This run uses the ASAP7 PDK with modified .lib files. The gates' delay, capacitance and power values were changed, so the results differ from those of the original ASAP7. The other PDK files (.lef, .gds, wire RC) are unchanged.

## src/rtl/glitch_pulser_seq.sv

```systemverilog
// Pulse-train generator: N pulses after a programmable delay, with abort, done strobe and polarity.
// Optional per-pulse width sweep enabled by defining GLITCH_PULSER_SWEEP_EN.
module glitch_pulser_seq #(
    parameter int DELAY_BITS   = 16,
    parameter int WIDTH_BITS   = 8,
    parameter int COUNT_BITS   = 8,
    parameter int SPACING_BITS = 16,
    parameter int ACTIVE_HIGH  = 1
) (
    input  logic                    clk,
    input  logic                    rst,
    input  logic                    start_i,
    input  logic                    abort_i,
    input  logic [DELAY_BITS-1:0]   delay_i,
    input  logic [WIDTH_BITS-1:0]   width_i,
    input  logic [COUNT_BITS-1:0]   num_pulses_i,
    input  logic [SPACING_BITS-1:0] spacing_i,
    input  logic [WIDTH_BITS-1:0]   width_step_i,
    output logic                    pulse_o,
    output logic                    ready_o,
    output logic                    done_o,
    output logic [COUNT_BITS-1:0]   pulse_idx_o
);

    // state  | meaning
    // IDLE   | waiting for start, ready_o=1
    // DELAY  | counting trigger-to-first-pulse delay
    // ACTIVE | pulse asserted, counting width
    // SPACE  | pulse idle between pulses, counting spacing
    typedef enum logic [1:0] {
        S_IDLE   = 2'd0,
        S_DELAY  = 2'd1,
        S_ACTIVE = 2'd2,
        S_SPACE  = 2'd3
    } state_t;

    localparam int CNT_BITS_A = (DELAY_BITS > SPACING_BITS) ? DELAY_BITS : SPACING_BITS;
    localparam int CNT_BITS   = (CNT_BITS_A > WIDTH_BITS) ? CNT_BITS_A : WIDTH_BITS;
    localparam logic P_ON     = (ACTIVE_HIGH != 0);
    localparam logic P_OFF    = (ACTIVE_HIGH == 0);

    state_t                  r_state, w_state;
    logic [CNT_BITS-1:0]     r_cnt, w_cnt;
    logic [WIDTH_BITS-1:0]   r_width, w_width;
    logic [SPACING_BITS-1:0] r_spacing, w_spacing;
    logic [COUNT_BITS-1:0]   r_num, w_num;
    logic [COUNT_BITS-1:0]   r_idx, w_idx;
    logic                    r_pulse, w_pulse;
    logic                    r_done, w_done;

    logic [WIDTH_BITS-1:0]   w_width_eff;
    logic [SPACING_BITS-1:0] w_spacing_eff;
    logic [CNT_BITS-1:0]     w_width_load;
    logic [CNT_BITS-1:0]     w_spacing_load;
    logic                    w_last;

    // Zero width/spacing behave as one cycle; counters are loaded with (length - 1).
    assign w_width_eff    = (r_width == '0) ? WIDTH_BITS'(1) : r_width;
    assign w_spacing_eff  = (r_spacing == '0) ? SPACING_BITS'(1) : r_spacing;
    assign w_width_load   = CNT_BITS'(w_width_eff - WIDTH_BITS'(1));
    assign w_spacing_load = CNT_BITS'(w_spacing_eff - SPACING_BITS'(1));
    assign w_last         = (r_idx == (r_num - COUNT_BITS'(1)));

`ifdef GLITCH_PULSER_SWEEP_EN
    logic [WIDTH_BITS-1:0] r_step, w_step;
    logic [WIDTH_BITS:0]   w_width_sum;
    logic [WIDTH_BITS-1:0] w_width_sat;

    assign w_width_sum = {1'b0, r_width} + {1'b0, r_step};
    assign w_width_sat = w_width_sum[WIDTH_BITS] ? '1 : w_width_sum[WIDTH_BITS-1:0];
`else
    logic w_unused_step;
    assign w_unused_step = ^width_step_i;
`endif

    always_comb begin
        w_state   = r_state;
        w_cnt     = r_cnt;
        w_width   = r_width;
        w_spacing = r_spacing;
        w_num     = r_num;
        w_idx     = r_idx;
        w_pulse   = P_OFF;
        w_done    = 1'b0;
`ifdef GLITCH_PULSER_SWEEP_EN
        w_step    = r_step;
`endif
        if (r_state != S_IDLE && abort_i) begin
            w_state = S_IDLE;
        end else begin
            case (r_state)
                S_IDLE: begin
                    if (start_i && !abort_i) begin
                        if (num_pulses_i != '0) begin
                            w_state   = S_DELAY;
                            w_cnt     = CNT_BITS'(delay_i);
                            w_width   = width_i;
                            w_spacing = spacing_i;
                            w_num     = num_pulses_i;
                            w_idx     = '0;
`ifdef GLITCH_PULSER_SWEEP_EN
                            w_step    = width_step_i;
`endif
                        end else begin
                            w_done = 1'b1;
                        end
                    end
                end
                S_DELAY: begin
                    if (r_cnt == '0) begin
                        w_state = S_ACTIVE;
                        w_pulse = P_ON;
                        w_cnt   = w_width_load;
                    end else begin
                        w_cnt = r_cnt - CNT_BITS'(1);
                    end
                end
                S_ACTIVE: begin
                    if (r_cnt == '0) begin
                        if (w_last) begin
                            w_state = S_IDLE;
                            w_done  = 1'b1;
                        end else begin
                            w_state = S_SPACE;
                            w_cnt   = w_spacing_load;
`ifdef GLITCH_PULSER_SWEEP_EN
                            w_width = w_width_sat;
`endif
                        end
                    end else begin
                        w_cnt   = r_cnt - CNT_BITS'(1);
                        w_pulse = P_ON;
                    end
                end
                S_SPACE: begin
                    if (r_cnt == '0) begin
                        w_state = S_ACTIVE;
                        w_pulse = P_ON;
                        w_cnt   = w_width_load;
                        w_idx   = r_idx + COUNT_BITS'(1);
                    end else begin
                        w_cnt = r_cnt - CNT_BITS'(1);
                    end
                end
                default: begin
                    w_state = S_IDLE;
                end
            endcase
        end
    end

    always_ff @(posedge clk) begin
        if (rst) begin
            r_state   <= S_IDLE;
            r_cnt     <= '0;
            r_width   <= '0;
            r_spacing <= '0;
            r_num     <= '0;
            r_idx     <= '0;
            r_pulse   <= P_OFF;
            r_done    <= 1'b0;
`ifdef GLITCH_PULSER_SWEEP_EN
            r_step    <= '0;
`endif
        end else begin
            r_state   <= w_state;
            r_cnt     <= w_cnt;
            r_width   <= w_width;
            r_spacing <= w_spacing;
            r_num     <= w_num;
            r_idx     <= w_idx;
            r_pulse   <= w_pulse;
            r_done    <= w_done;
`ifdef GLITCH_PULSER_SWEEP_EN
            r_step    <= w_step;
`endif
        end
    end

    assign pulse_o     = r_pulse;
    assign ready_o     = (r_state == S_IDLE);
    assign done_o      = r_done;
    assign pulse_idx_o = r_idx;

endmodule

```

## config.mk

```make
export PLATFORM = asap7
export DESIGN_NAME = glitch_pulser_seq
export DESIGN_NICKNAME = d
export VERILOG_FILES = /design/src/rtl/glitch_pulser_seq.sv
export SDC_FILE = /design/constraint.sdc
export NUM_CORES = 1
export LEC_CHECK = 0
export BUFFER_PORTS_ARGS = -buffer_cell BUFx4_ASAP7_75t_R
export CORE_ASPECT_RATIO = 0.75
export CORE_MARGIN = 1
export CORE_UTILIZATION = 53
export CORNER = TC
export DETAILED_ROUTE_END_ITERATION = 16
export GPL_ROUTABILITY_DRIVEN = 0
export PLACE_DENSITY = 0.79
export SYNTH_ARGS = -nofsm -noshare
export SYNTH_HDL_FRONTEND = slang
export SYNTH_SLANG_ARGS = --single-unit
export TC_NLDM_LIB_FILES = /design/modified/asap7sc7p5t_AO_RVT_TT_nldm_211120.lib /design/modified/asap7sc7p5t_INVBUF_RVT_TT_nldm_220122.lib /design/modified/asap7sc7p5t_OA_RVT_TT_nldm_211120.lib /design/modified/asap7sc7p5t_SIMPLE_RVT_TT_nldm_211120.lib /design/modified/asap7sc7p5t_SEQ_RVT_TT_nldm_220123.lib
```

## constraint.sdc

```tcl
# times in ps, capacitances in fF
create_clock -name clk -period 310 [get_ports clk]
set_clock_uncertainty 10 [all_clocks]
set_input_delay 15.5 -clock clk [delete_from_list [all_inputs] [get_ports clk]]
set_output_delay 15.5 -clock clk [all_outputs]
set_load 0.5 [all_outputs]
```

## asap7_excerpts/config.mk

```make
# Excerpt of asap7/config.mk
# A value set with ?= is a default, which the design's own settings replace.
export DONT_USE_CELLS          = *x1p*_ASAP7* *xp*_ASAP7*
export DONT_USE_CELLS          += SDF* ICG*
export PLACE_DENSITY ?= 0.60
export MIN_ROUTING_LAYER       ?= M2
export MIN_CLK_ROUTING_LAYER   ?= M4
export MAX_ROUTING_LAYER       ?= M7
```

## asap7_excerpts/tech.lef

```lef
# Excerpt of asap7/lef/asap7_tech_1x_201209.lef
LAYER M1
  TYPE ROUTING ;
  DIRECTION VERTICAL ;
  PITCH 0.036 ;
  WIDTH 0.018 ;
END M1
LAYER M2
  TYPE ROUTING ;
  DIRECTION HORIZONTAL ;
  WIDTH 0.018 ;
  PITCH 0.045 0.036 ;
END M2
LAYER M3
  TYPE ROUTING ;
  DIRECTION VERTICAL ;
  PITCH 0.036 ;
  WIDTH 0.018 ;
END M3
LAYER M4
  TYPE ROUTING ;
  DIRECTION HORIZONTAL ;
  PITCH 0.048 ;
  WIDTH 0.024 ;
END M4
LAYER M5
  TYPE ROUTING ;
  DIRECTION VERTICAL ;
  PITCH 0.048 ;
  WIDTH 0.024 ;
END M5
LAYER M6
  TYPE ROUTING ;
  DIRECTION HORIZONTAL ;
  PITCH 0.064 ;
  WIDTH 0.032 ;
END M6
LAYER M7
  TYPE ROUTING ;
  DIRECTION VERTICAL ;
  PITCH 0.064 ;
  WIDTH 0.032 ;
  TYPE ROUTING ;
  DIRECTION VERTICAL ;
END M7
# Excerpt of asap7/lef/asap7sc7p5t_28_R_1x_220121a.lef
SITE asap7sc7p5t
  CLASS CORE ;
  SIZE 0.054 BY 0.270 ;
END asap7sc7p5t
```

## asap7_excerpts/setRC.tcl

```tcl
# Excerpt of asap7/setRC.tcl
# Resistance in kohm and capacitance in fF, per um of wire. Final timing uses extracted values instead.
set_layer_rc -layer M2 -resistance 4.62311E-02 -capacitance 1.84542E-01
set_layer_rc -layer M3 -resistance 3.63251E-02 -capacitance 1.53955E-01
set_layer_rc -layer M4 -resistance 2.03083E-02 -capacitance 1.89434E-01
set_layer_rc -layer M5 -resistance 1.93005E-02 -capacitance 1.71593E-01
set_layer_rc -layer M6 -resistance 1.18619E-02 -capacitance 1.76146E-01
set_layer_rc -layer M7 -resistance 1.25311E-02 -capacitance 1.47030E-01
set_wire_rc -signal -resistance 3.23151E-02 -capacitance 1.73323E-01
set_wire_rc -clock -resistance 5.13971E-02 -capacitance 1.44549E-01
```

## asap7_excerpts/modified/cells.lib

```liberty
/* modified .lib (not the original values) */
/* Excerpt of the modified library that the flow read. Cells: for some kinds of gate, the type with
   the most total area after synthesis. Some cells of the worst setup path after layout are
   included. Delay tables are given for some arcs of that path, cut to the rows and columns near its
   slews and loads. Where several tables fit an arc's edges, the slowest sets its delay; tables that
   set no delay on this path are left out. Further tables are examples, with their first few index
   points only. Units and nominal conditions, the same in each file, are given once. Everything else
   is left out. */
/* /design/modified/asap7sc7p5t_AO_RVT_TT_nldm_211120.lib (modified) */
library (asap7sc7p5t_AO_RVT_TT_nldm_211120) {
  delay_model : table_lookup;
  capacitive_load_unit (1,ff);
  leakage_power_unit : "1pW";
  time_unit : "1ps";
  voltage_unit : "1V";
  input_threshold_pct_fall : 50;
  input_threshold_pct_rise : 50;
  nom_voltage : 0.7;
  output_threshold_pct_fall : 50;
  output_threshold_pct_rise : 50;
  slew_lower_threshold_pct_fall : 10;
  slew_lower_threshold_pct_rise : 10;
  slew_upper_threshold_pct_fall : 90;
  slew_upper_threshold_pct_rise : 90;
  lu_table_template (delay_template_7x7_x1) {
    variable_1 : input_net_transition;
    variable_2 : total_output_net_capacitance;
  }
  cell (AO21x1_ASAP7_75t_R) {
    area : 0.08748;
    leakage_power () {
      value : 129.826;
    }
    pin (Y) {
      direction : output;
      function : "(A1 * A2) + (B)";
      timing () {
        related_pin : "A2";
        timing_sense : positive_unate;
        timing_type : combinational;
        cell_fall (delay_template_7x7_x1) {
          index_1 ("10, 20, 40");
          index_2 ("0.72, 1.44");
          values ( \
            "20.7273, 23.8078", \
            "23.8054, 26.8774", \
            "28.8416, 32.0455" \
          );
        }
      }
    }
    pin (A1) {
      direction : input;
      capacitance : 0.494862;
    }
    pin (A2) {
      direction : input;
      capacitance : 0.507318;
    }
    pin (B) {
      direction : input;
      capacitance : 0.507956;
    }
  }
}
/* /design/modified/asap7sc7p5t_INVBUF_RVT_TT_nldm_220122.lib (modified) */
library (asap7sc7p5t_INVBUF_RVT_TT_nldm_211120) {
  lu_table_template (delay_template_7x7_x1) {
    variable_1 : input_net_transition;
    variable_2 : total_output_net_capacitance;
  }
  cell (BUFx2_ASAP7_75t_R) {
    area : 0.0729;
    leakage_power () {
      value : 110.505;
    }
    pin (Y) {
      direction : output;
      function : "A";
    }
    pin (A) {
      direction : input;
      capacitance : 0.68922;
    }
  }
  cell (BUFx3_ASAP7_75t_R) {
    area : 0.08748;
    pin (Y) {
      direction : output;
      function : "A";
      timing () {
        related_pin : "A";
        timing_sense : positive_unate;
        timing_type : combinational;
        cell_fall (delay_template_7x7_x1) {
          index_1 ("20, 40");
          index_2 ("1.44, 2.88");
          values ( \
            "24.6652, 27.1448", \
            "31.616, 34.2245" \
          );
        }
      }
    }
    pin (A) {
      direction : input;
      capacitance : 0.812171;
    }
  }
  cell (INVx1_ASAP7_75t_R) {
    area : 0.04374;
    leakage_power () {
      value : 52.6936;
    }
    pin (Y) {
      direction : output;
      function : "!A";
      timing () {
        related_pin : "A";
        timing_sense : negative_unate;
        timing_type : combinational;
        cell_rise (delay_template_7x7_x1) {
          index_1 ("5, 10, 20");
          index_2 ("0.72, 1.44");
          values ( \
            "6.49272, 9.25077", \
            "8.1774, 10.9189", \
            "10.8976, 14.3525" \
          );
        }
      }
    }
    pin (A) {
      direction : input;
      capacitance : 0.793508;
    }
  }
}
/* /design/modified/asap7sc7p5t_OA_RVT_TT_nldm_211120.lib (modified) */
library (asap7sc7p5t_OA_RVT_TT_nldm_211120) {
  lu_table_template (delay_template_7x7_x1) {
    variable_1 : input_net_transition;
    variable_2 : total_output_net_capacitance;
  }
  power_lut_template (power_template_7x7_x1) {
    variable_1 : input_transition_time;
    variable_2 : total_output_net_capacitance;
  }
  cell (OA211x2_ASAP7_75t_R) {
    area : 0.11664;
    leakage_power () {
      value : 125.172;
    }
    pin (Y) {
      direction : output;
      function : "(A1 * B * C) + (A2 * B * C)";
      timing () {
        related_pin : "B";
        timing_sense : positive_unate;
        timing_type : combinational;
        when : "(A1 * A2 * C)";
        cell_fall (delay_template_7x7_x1) {
          index_1 ("5, 10");
          index_2 ("1.44, 2.88, 5.76");
          values ( \
            "36.1427, 40.2721, 46.893", \
            "37.9405, 42.1044, 48.6863" \
          );
        }
      }
      internal_power () {
        related_pin : "C";
        when : "(!A1 * A2 * B)";
        rise_power (power_template_7x7_x1) {
          index_1 ("5, 10, 20");
          index_2 ("1.44, 2.88");
          values ( \
            "0.302869, 0.312817", \
            "0.299696, 0.309869", \
            "0.297437, 0.306829" \
          );
        }
      }
    }
    pin (A1) {
      direction : input;
      capacitance : 0.624758;
    }
    pin (A2) {
      direction : input;
      capacitance : 0.661642;
    }
    pin (B) {
      direction : input;
      capacitance : 0.504079;
    }
    pin (C) {
      direction : input;
      capacitance : 0.517701;
    }
  }
}
/* /design/modified/asap7sc7p5t_SIMPLE_RVT_TT_nldm_211120.lib (modified) */
library (asap7sc7p5t_SIMPLE_RVT_TT_nldm_211120) {
  lu_table_template (delay_template_7x7_x1) {
    variable_1 : input_net_transition;
    variable_2 : total_output_net_capacitance;
  }
  power_lut_template (power_template_7x7_x1) {
    variable_1 : input_transition_time;
    variable_2 : total_output_net_capacitance;
  }
  cell (AND3x1_ASAP7_75t_R) {
    area : 0.08748;
    leakage_power () {
      value : 113.859;
    }
    pin (Y) {
      direction : output;
      function : "(A * B * C)";
    }
    pin (A) {
      direction : input;
      capacitance : 0.631038;
    }
    pin (B) {
      direction : input;
      capacitance : 0.591726;
    }
    pin (C) {
      direction : input;
      capacitance : 0.59095;
    }
  }
  cell (AND4x2_ASAP7_75t_R) {
    area : 0.11664;
    pin (Y) {
      direction : output;
      function : "(A * B * C * D)";
      timing () {
        related_pin : "A";
        timing_sense : positive_unate;
        timing_type : combinational;
        cell_rise (delay_template_7x7_x1) {
          index_1 ("10, 20, 40");
          index_2 ("5.76, 11.52");
          values ( \
            "56.385, 72.2606", \
            "59.4776, 75.37", \
            "66.5803, 82.4992" \
          );
        }
      }
    }
    pin (A) {
      direction : input;
      capacitance : 0.635689;
    }
    pin (B) {
      direction : input;
      capacitance : 0.589736;
    }
    pin (C) {
      direction : input;
      capacitance : 0.587091;
    }
    pin (D) {
      direction : input;
      capacitance : 0.605423;
    }
  }
  cell (NAND2x1_ASAP7_75t_R) {
    area : 0.08748;
    leakage_power () {
      value : 102.184;
    }
    pin (Y) {
      direction : output;
      function : "(!A) + (!B)";
      internal_power () {
        related_pin : "B";
        rise_power (power_template_7x7_x1) {
          index_1 ("5, 10");
          index_2 ("0.72, 1.44");
          values ( \
            "0.333499, 0.346766", \
            "0.320379, 0.330773" \
          );
        }
      }
    }
    pin (A) {
      direction : input;
      capacitance : 1.0991;
    }
    pin (B) {
      direction : input;
      capacitance : 1.09927;
    }
  }
  cell (NAND2x2_ASAP7_75t_R) {
    area : 0.1458;
    pin (Y) {
      direction : output;
      function : "(!A) + (!B)";
      timing () {
        related_pin : "A";
        timing_sense : negative_unate;
        timing_type : combinational;
        cell_fall (delay_template_7x7_x1) {
          index_1 ("40, 80");
          index_2 ("2.88, 5.76");
          values ( \
            "13.1075, 17.3861", \
            "16.4428, 21.9168" \
          );
        }
      }
    }
    pin (A) {
      direction : input;
      capacitance : 2.13348;
    }
    pin (B) {
      direction : input;
      capacitance : 2.26387;
    }
  }
  cell (NOR2x1_ASAP7_75t_R) {
    area : 0.08748;
    leakage_power () {
      value : 50.0583;
    }
    pin (Y) {
      direction : output;
      function : "(!A * !B)";
      timing () {
        related_pin : "A";
        timing_sense : negative_unate;
        timing_type : combinational;
        cell_rise (delay_template_7x7_x1) {
          index_1 ("5, 10, 20");
          index_2 ("0.72, 1.44, 2.88");
          values ( \
            "11.3953, 14.84, 21.6263", \
            "13.2414, 16.7134, 23.5349", \
            "16.1725, 20.0359, 26.894" \
          );
        }
      }
    }
    pin (A) {
      direction : input;
      capacitance : 0.911238;
    }
    pin (B) {
      direction : input;
      capacitance : 0.925634;
    }
  }
  cell (OR3x1_ASAP7_75t_R) {
    area : 0.08748;
    leakage_power () {
      value : 60.2598;
    }
    pin (Y) {
      direction : output;
      function : "(A) + (B) + (C)";
    }
    pin (A) {
      direction : input;
      capacitance : 0.751216;
    }
    pin (B) {
      direction : input;
      capacitance : 0.702389;
    }
    pin (C) {
      direction : input;
      capacitance : 0.702752;
    }
  }
  cell (OR4x1_ASAP7_75t_R) {
    area : 0.10206;
    pin (Y) {
      direction : output;
      function : "(A) + (B) + (C) + (D)";
      timing () {
        related_pin : "B";
        timing_sense : positive_unate;
        timing_type : combinational;
        cell_fall (delay_template_7x7_x1) {
          index_1 ("10, 20, 40, 80");
          index_2 ("1.44, 2.88");
          values ( \
            "31.9415, 37.2836", \
            "33.6994, 39.0409", \
            "37.4472, 42.8215", \
            "43.466, 48.9966" \
          );
        }
      }
    }
    pin (A) {
      direction : input;
      capacitance : 0.757142;
    }
    pin (B) {
      direction : input;
      capacitance : 0.700856;
    }
    pin (C) {
      direction : input;
      capacitance : 0.695677;
    }
    pin (D) {
      direction : input;
      capacitance : 0.720385;
    }
  }
  cell (XNOR2x2_ASAP7_75t_R) {
    area : 0.16038;
    leakage_power () {
      value : 141.922;
    }
    pin (Y) {
      direction : output;
      function : "(A * B) + (!A * !B)";
      timing () {
        related_pin : "A";
        timing_sense : positive_unate;
        timing_type : combinational;
        when : "B";
        cell_rise (delay_template_7x7_x1) {
          index_1 ("5, 10, 20");
          index_2 ("1.44, 2.88");
          values ( \
            "20.3331, 23.7646", \
            "21.4052, 24.8363", \
            "23.4927, 26.9123" \
          );
        }
      }
    }
    pin (A) {
      direction : input;
      capacitance : 0.953202;
    }
    pin (B) {
      direction : input;
      capacitance : 0.921541;
    }
  }
}
/* /design/modified/asap7sc7p5t_SEQ_RVT_TT_nldm_220123.lib (modified) */
library (asap7sc7p5t_SEQ_RVT_TT_nldm_220123) {
  lu_table_template (delay_template_7x7) {
    variable_1 : input_net_transition;
    variable_2 : total_output_net_capacitance;
  }
  power_lut_template (passive_power_template_7x1) {
    variable_1 : input_transition_time;
  }
  cell (DFFHQNx1_ASAP7_75t_R) {
    area : 0.2916;
    leakage_power () {
      value : 140.14;
    }
    pin (QN) {
      direction : output;
      function : "IQN";
      timing () {
        related_pin : "CLK";
        timing_sense : non_unate;
        timing_type : rising_edge;
        cell_rise (delay_template_7x7) {
          index_1 ("10, 20, 40");
          index_2 ("0.72, 1.44, 2.88");
          values ( \
            "38.889, 42.7918, 49.1422", \
            "41.4957, 45.3995, 51.7493", \
            "45.8163, 49.7219, 56.0762" \
          );
        }
      }
    }
    pin (CLK) {
      direction : input;
      capacitance : 0.427262;
      internal_power () {
        when : "(!D * !QN)";
        fall_power (passive_power_template_7x1) {
          index_1 ("5, 10, 20");
          values ( \
            "0.625482, 0.621741, 0.615312" \
          );
        }
      }
    }
    pin (D) {
      direction : input;
      capacitance : 0.50294;
    }
    ff (IQN,IQNN) {
      clocked_on : "CLK";
      next_state : "!D";
    }
  }
}
```

# results with the modified .lib
# Cells and area after synthesis, for the excerpt's cell types
# synth_cell_usage
lib_cell	count	area_um2
DFFHQNx1	60	17.496
OA211x2	45	5.249
NAND2x1	37	3.237
AO21x1	33	2.887
XNOR2x2	17	2.726
AND3x1	30	2.624
BUFx2	28	2.041
INVx1	45	1.968
OR3x1	20	1.750
OR4x1	10	1.021
NOR2x1	8	0.700
NAND2x2	3	0.437
BUFx3	3	0.262
AND4x2	2	0.233
types not in the excerpt (28)	149	17.890
total	490	60.522

# Slew, load and delay along the final worst setup path
# Loads are pin plus wire capacitance. Wire resistance can move a delay away from a plain table lookup.
# layout_launch
kind	reg-to-reg
launch_clk_at_ps	73.2
# layout_arcs
lib_cell	pins	edge_in_out	input_wire_delay_ps	input_slew_ps	output_load_fF	arc_delay_ps
DFFHQNx1	CLK->QN	rise->rise	0.0	25.1	1.73	47.8
AND4x2	A->Y	rise->rise	0.1	21.9	6.69	62.0
NAND2x2	A->Y	rise->fall	1.7	50.5	5.06	17.0
OR4x1	B->Y	fall->fall	0.9	22.8	1.98	36.2
OR5x2	E->Y	fall->fall	0.1	19.0	6.10	58.1
BUFx3	A->Y	fall->fall	1.6	32.1	1.95	29.7
AO21x1	A2->Y	fall->fall	0.2	11.1	0.65	20.8
OA211x2	B->Y	fall->fall	0.1	9.5	0.56	35.2
# layout_path_end
t_arrival_ps	384.6
required_time_ps	367.2
slack_ps	-17.4

# results with the modified .lib
==> implementation parameters <==
Parameter                              Value

Placed design
  Worst slack at placement    -16.2 ps
  Post-Place Cell Area    73.4 um^2
  Half-perimeter wire length after detailed placement    1160 um
  IO Port Bufs    62
  Inst Count DP    665

Global route
  Pin count of the biggest net entering global routing    53
  Number of global-route vias before repair    5081
  Total GRT Usage    0.118
  First-pass GRT wire length    2470 um
  Gr ovfl total    0

Route
  Routed via count    5650
  Final routed wirelength across all metal layers    1550 um
  DR DRC count    0
  WL M3    700 um
  Router iterations before antenna repair    4
  Number of design-rule violations left by the first detailed-router iteration    184
  Wire length per cell after detailed routing    2.02 um
  Detailed-routed wire length on M4    226 um
  Per-cell via count in the routed design    around 7.4
  M2 layer wirelength in the final routing    588 um
  Remaining antenna violation count after routing    0

Timing
  Setup Viol. Count Final    15
  Final period util    1.06
  Fmax    3050 MHz
  Slew at the pin with the worst max-slew slack    about 130 ps
  Least setup slack across all paths after layout    -17.4 ps
  Worst hold slack after final layout    roughly 2.9 ps
  Hold violation total from the final report    0
  Worst max-slew margin expressed relative to the limit    0.599
  Number of max-slew violations in the final report    0
  Post-layout minimum cycle time    approximately 330 ps
  Unrepaired setup endpoints after global routing    true

Synthesis
  Yosys cell types    42
  Number of warning messages in the yosys log    1
  Synthesized flop and latch total    60
  Complex-gate fraction of the synthesized area    0.279
  Synthesized area per cell    0.124 um^2
  Cells after synthesis    490
  Area fraction in and, or, nand and nor cells after synthesis    0.278
  Net Count, Synth    550
  Share of synthesized cell area in full adder, half adder and majority cells    0
  Largest family of logic cells by synthesized area    compound AO/OA/AOI/OAI gates
  Cell area after synthesis    just over 60 um^2
  Post-synthesis sequential area ratio    0.289
  Xor/xnor cell area share of the yosys netlist    0.0715

Floorplanning
  Core Area    110 um^2
  Vertical die dimension    11.3 um
  Total die area    161 um^2
  Effective utilization at floorplan    0.552
  I/O pins    71
  Floorplan row count    33
  Width of the die    14.3 um

Setup path
  Critical path's top delay family    simple AND/OR/NAND/NOR gates
  WP depth    7
  Required time of the critical path    367 ps
  CP bufs+invs    1
  Endpoint type of the worst setup path    register
  Crit path cell chain    AND4x2 -> NAND2x2 -> OR4x1 -> OR5x2 -> BUFx3 -> AO21x1 -> OA211x2
  Setup CP Type    reg -> reg
  Data arrival at the endpoint of the critical path    385 ps
  CP max-delay cell    AND4x2_ASAP7_75t_R
  Element type at the critical path start    register
  Maximum fanout count along the critical path    6
  Depth of the most critical reg-to-reg path    7
  Slowest Stage Delay on Critical Path    62 ps

Min path
  Type of the worst min-delay path    in -> reg
  Hold Path Stages    4

CTS
  Clock slew at reported path FFs    about 25 ps
  Clock tree from TritonCTS    built
  Clock root buffer    BUFx4_ASAP7_75t_R
  Clock buffer count from CTS    9
  Source-to-sink clock delay at the later pin of the worst-skew pair    74 ps
  H-tree levels    3
  Clock tree buffer depth    2
  Clock sink count    60

Pwr
  Switching power share of the total    0.297
  Worst supply voltage drop on vdd    3.67 mV
  Gate power share    0.520
  Pleak    65.3 nW
  Internal portion of total power    0.000733 W
  Power per cell area    12800 mW/mm^2
  Flop pwr share    0.286
  NetSw    0.000310 W
  Fraction of power consumed by the clock network    0.194

Finish
  Final non-filler cell total    763
  Final Core Density    0.742
  Number of diodes added for antenna fixing    0
  Commonest non-fill, non-tap cell in the layout    BUFx3_ASAP7_75t_R
  Post-layout instance area    roughly 81 um^2
  Area added between synthesis and finish    34.5%
  Final Net Count    752
  Fraction of layout instances using a drive strength above 1    0.539
  Most frequent cells in the layout    BUFx3_ASAP7_75t_R (86), BUFx2_ASAP7_75t_R (75), BUFx4_ASAP7_75t_R (71)

Run status
  Status    finished with violations
  Failing checks    setup timing

Flow run
  Number of maximum-capacitance constraint violations    0
## sequential cells by signal, summed over array words and instances, names as in the netlist
| signal | cells |
|---|---|
| pulse_idx_o | 8 |
| pulse_o | 1 |
| r_cnt | 16 |
| r_spacing | 16 |
| r_state | 2 |
| done_o | 1 |
| r_num | 8 |
| r_width | 8 |
## worst paths after layout
path                  start              to  slack [ps]
max reg2reg        r_cnt[1]        r_cnt[2]         -17
min reg2reg  pulse_idx_o[5]  pulse_idx_o[5]          58
max                r_cnt[1]        r_cnt[2]         -17
min              delay_i[8]        r_cnt[8]           3
## through the flow
stage	power (W)	TNS, ps
finish	0.00104	-148
global route	0.00107	-198
CTS	0.00104	-101
detailed placement	0.000810	-189
global placement	0.000805	-98.2
floorplan	0.000693	-352
## cells by family after synthesis
group           Yosys count
compound gates          148
xor+xnor                 27
flops                    60
simple gates            173
buf+inv                  82
## metal layers
layer	vias to the layer above	GRT usage	part of all wire
M3	447	0.223	0.45
M1	2205	-	-
M6	0	0	0
M4	36	0.0337	0.15
M7	-	0	0
M2	2962	0.295	0.38
M5	0	0.0214	0.019
## power by group through the flow
stage	clock network (W)	registers, W	logic (W)
floorplan	0	0.000315	0.000378
global placement	0	0.000308	0.000497
detailed placement	0	0.000308	0.000502
CTS	0.000202	0.000298	0.000535
global route	0.000211	0.000299	0.000556
finish	0.000202	0.000298	0.000543
## cell usage after synthesis (all sizes together)
cell type  count  area (um^2)
DFFHQN        60         17.5
INV           47         2.08
OA211         45         5.25
NAND2         40         3.67
BUF           35         2.89
AO21          33         2.89
AND3          32         2.83
AND4          23         2.38
OR3           20         1.75
AND2          18         1.63
XNOR2         17         2.73
AO32          14         1.63
OAI21         14         1.63
OA21          11         1.12
AOI21         10         1.17
OR4           10         1.02
XOR2          10         1.60
NOR2           8        0.700
OR2            7        0.642
AO221          6        0.875
AND5           5        0.758
NAND3          4        0.642
OR5            4        0.481
AOI22          3        0.437
AO22           2        0.262
AO33           2        0.292
NOR3           2        0.321
OA31           2        0.437
OA33           2        0.292
OAI22          2        0.292
OA222          1        0.175
OA22           1        0.146
## tightest hold or removal path, stage by stage
cell	delay (ps)
BUFx4_ASAP7_75t_R	24
NOR2x1_ASAP7_75t_R	17
OAI22x1_ASAP7_75t_R	11
OA211x2_ASAP7_75t_R	31
## layout make-up
class / count / area, um^2
Inverter: 47 / 2.08
Fill cell: 522 / 28.3
Clock inverter: 4 / 0.292
Multi-Input combinational cell: 349 / 38.6
Clock buffer: 12 / 1.31
Sequential cell: 60 / 17.5
Timing Repair Buffer: 225 / 19.7
Tap cell: 66 / 1.92
## timing repair
action / in CTS / in global routing
resized for setup: 5 / 2
setup buffers: 6 / 1
endpoints found under the hold margin: 42 / 0
endpoints found under the setup margin: 18 / 20
hold buffers: 74 / 0
cloned: 1 / 0
pin swaps: 7 / 2
(Power assumes the default switching activity.)
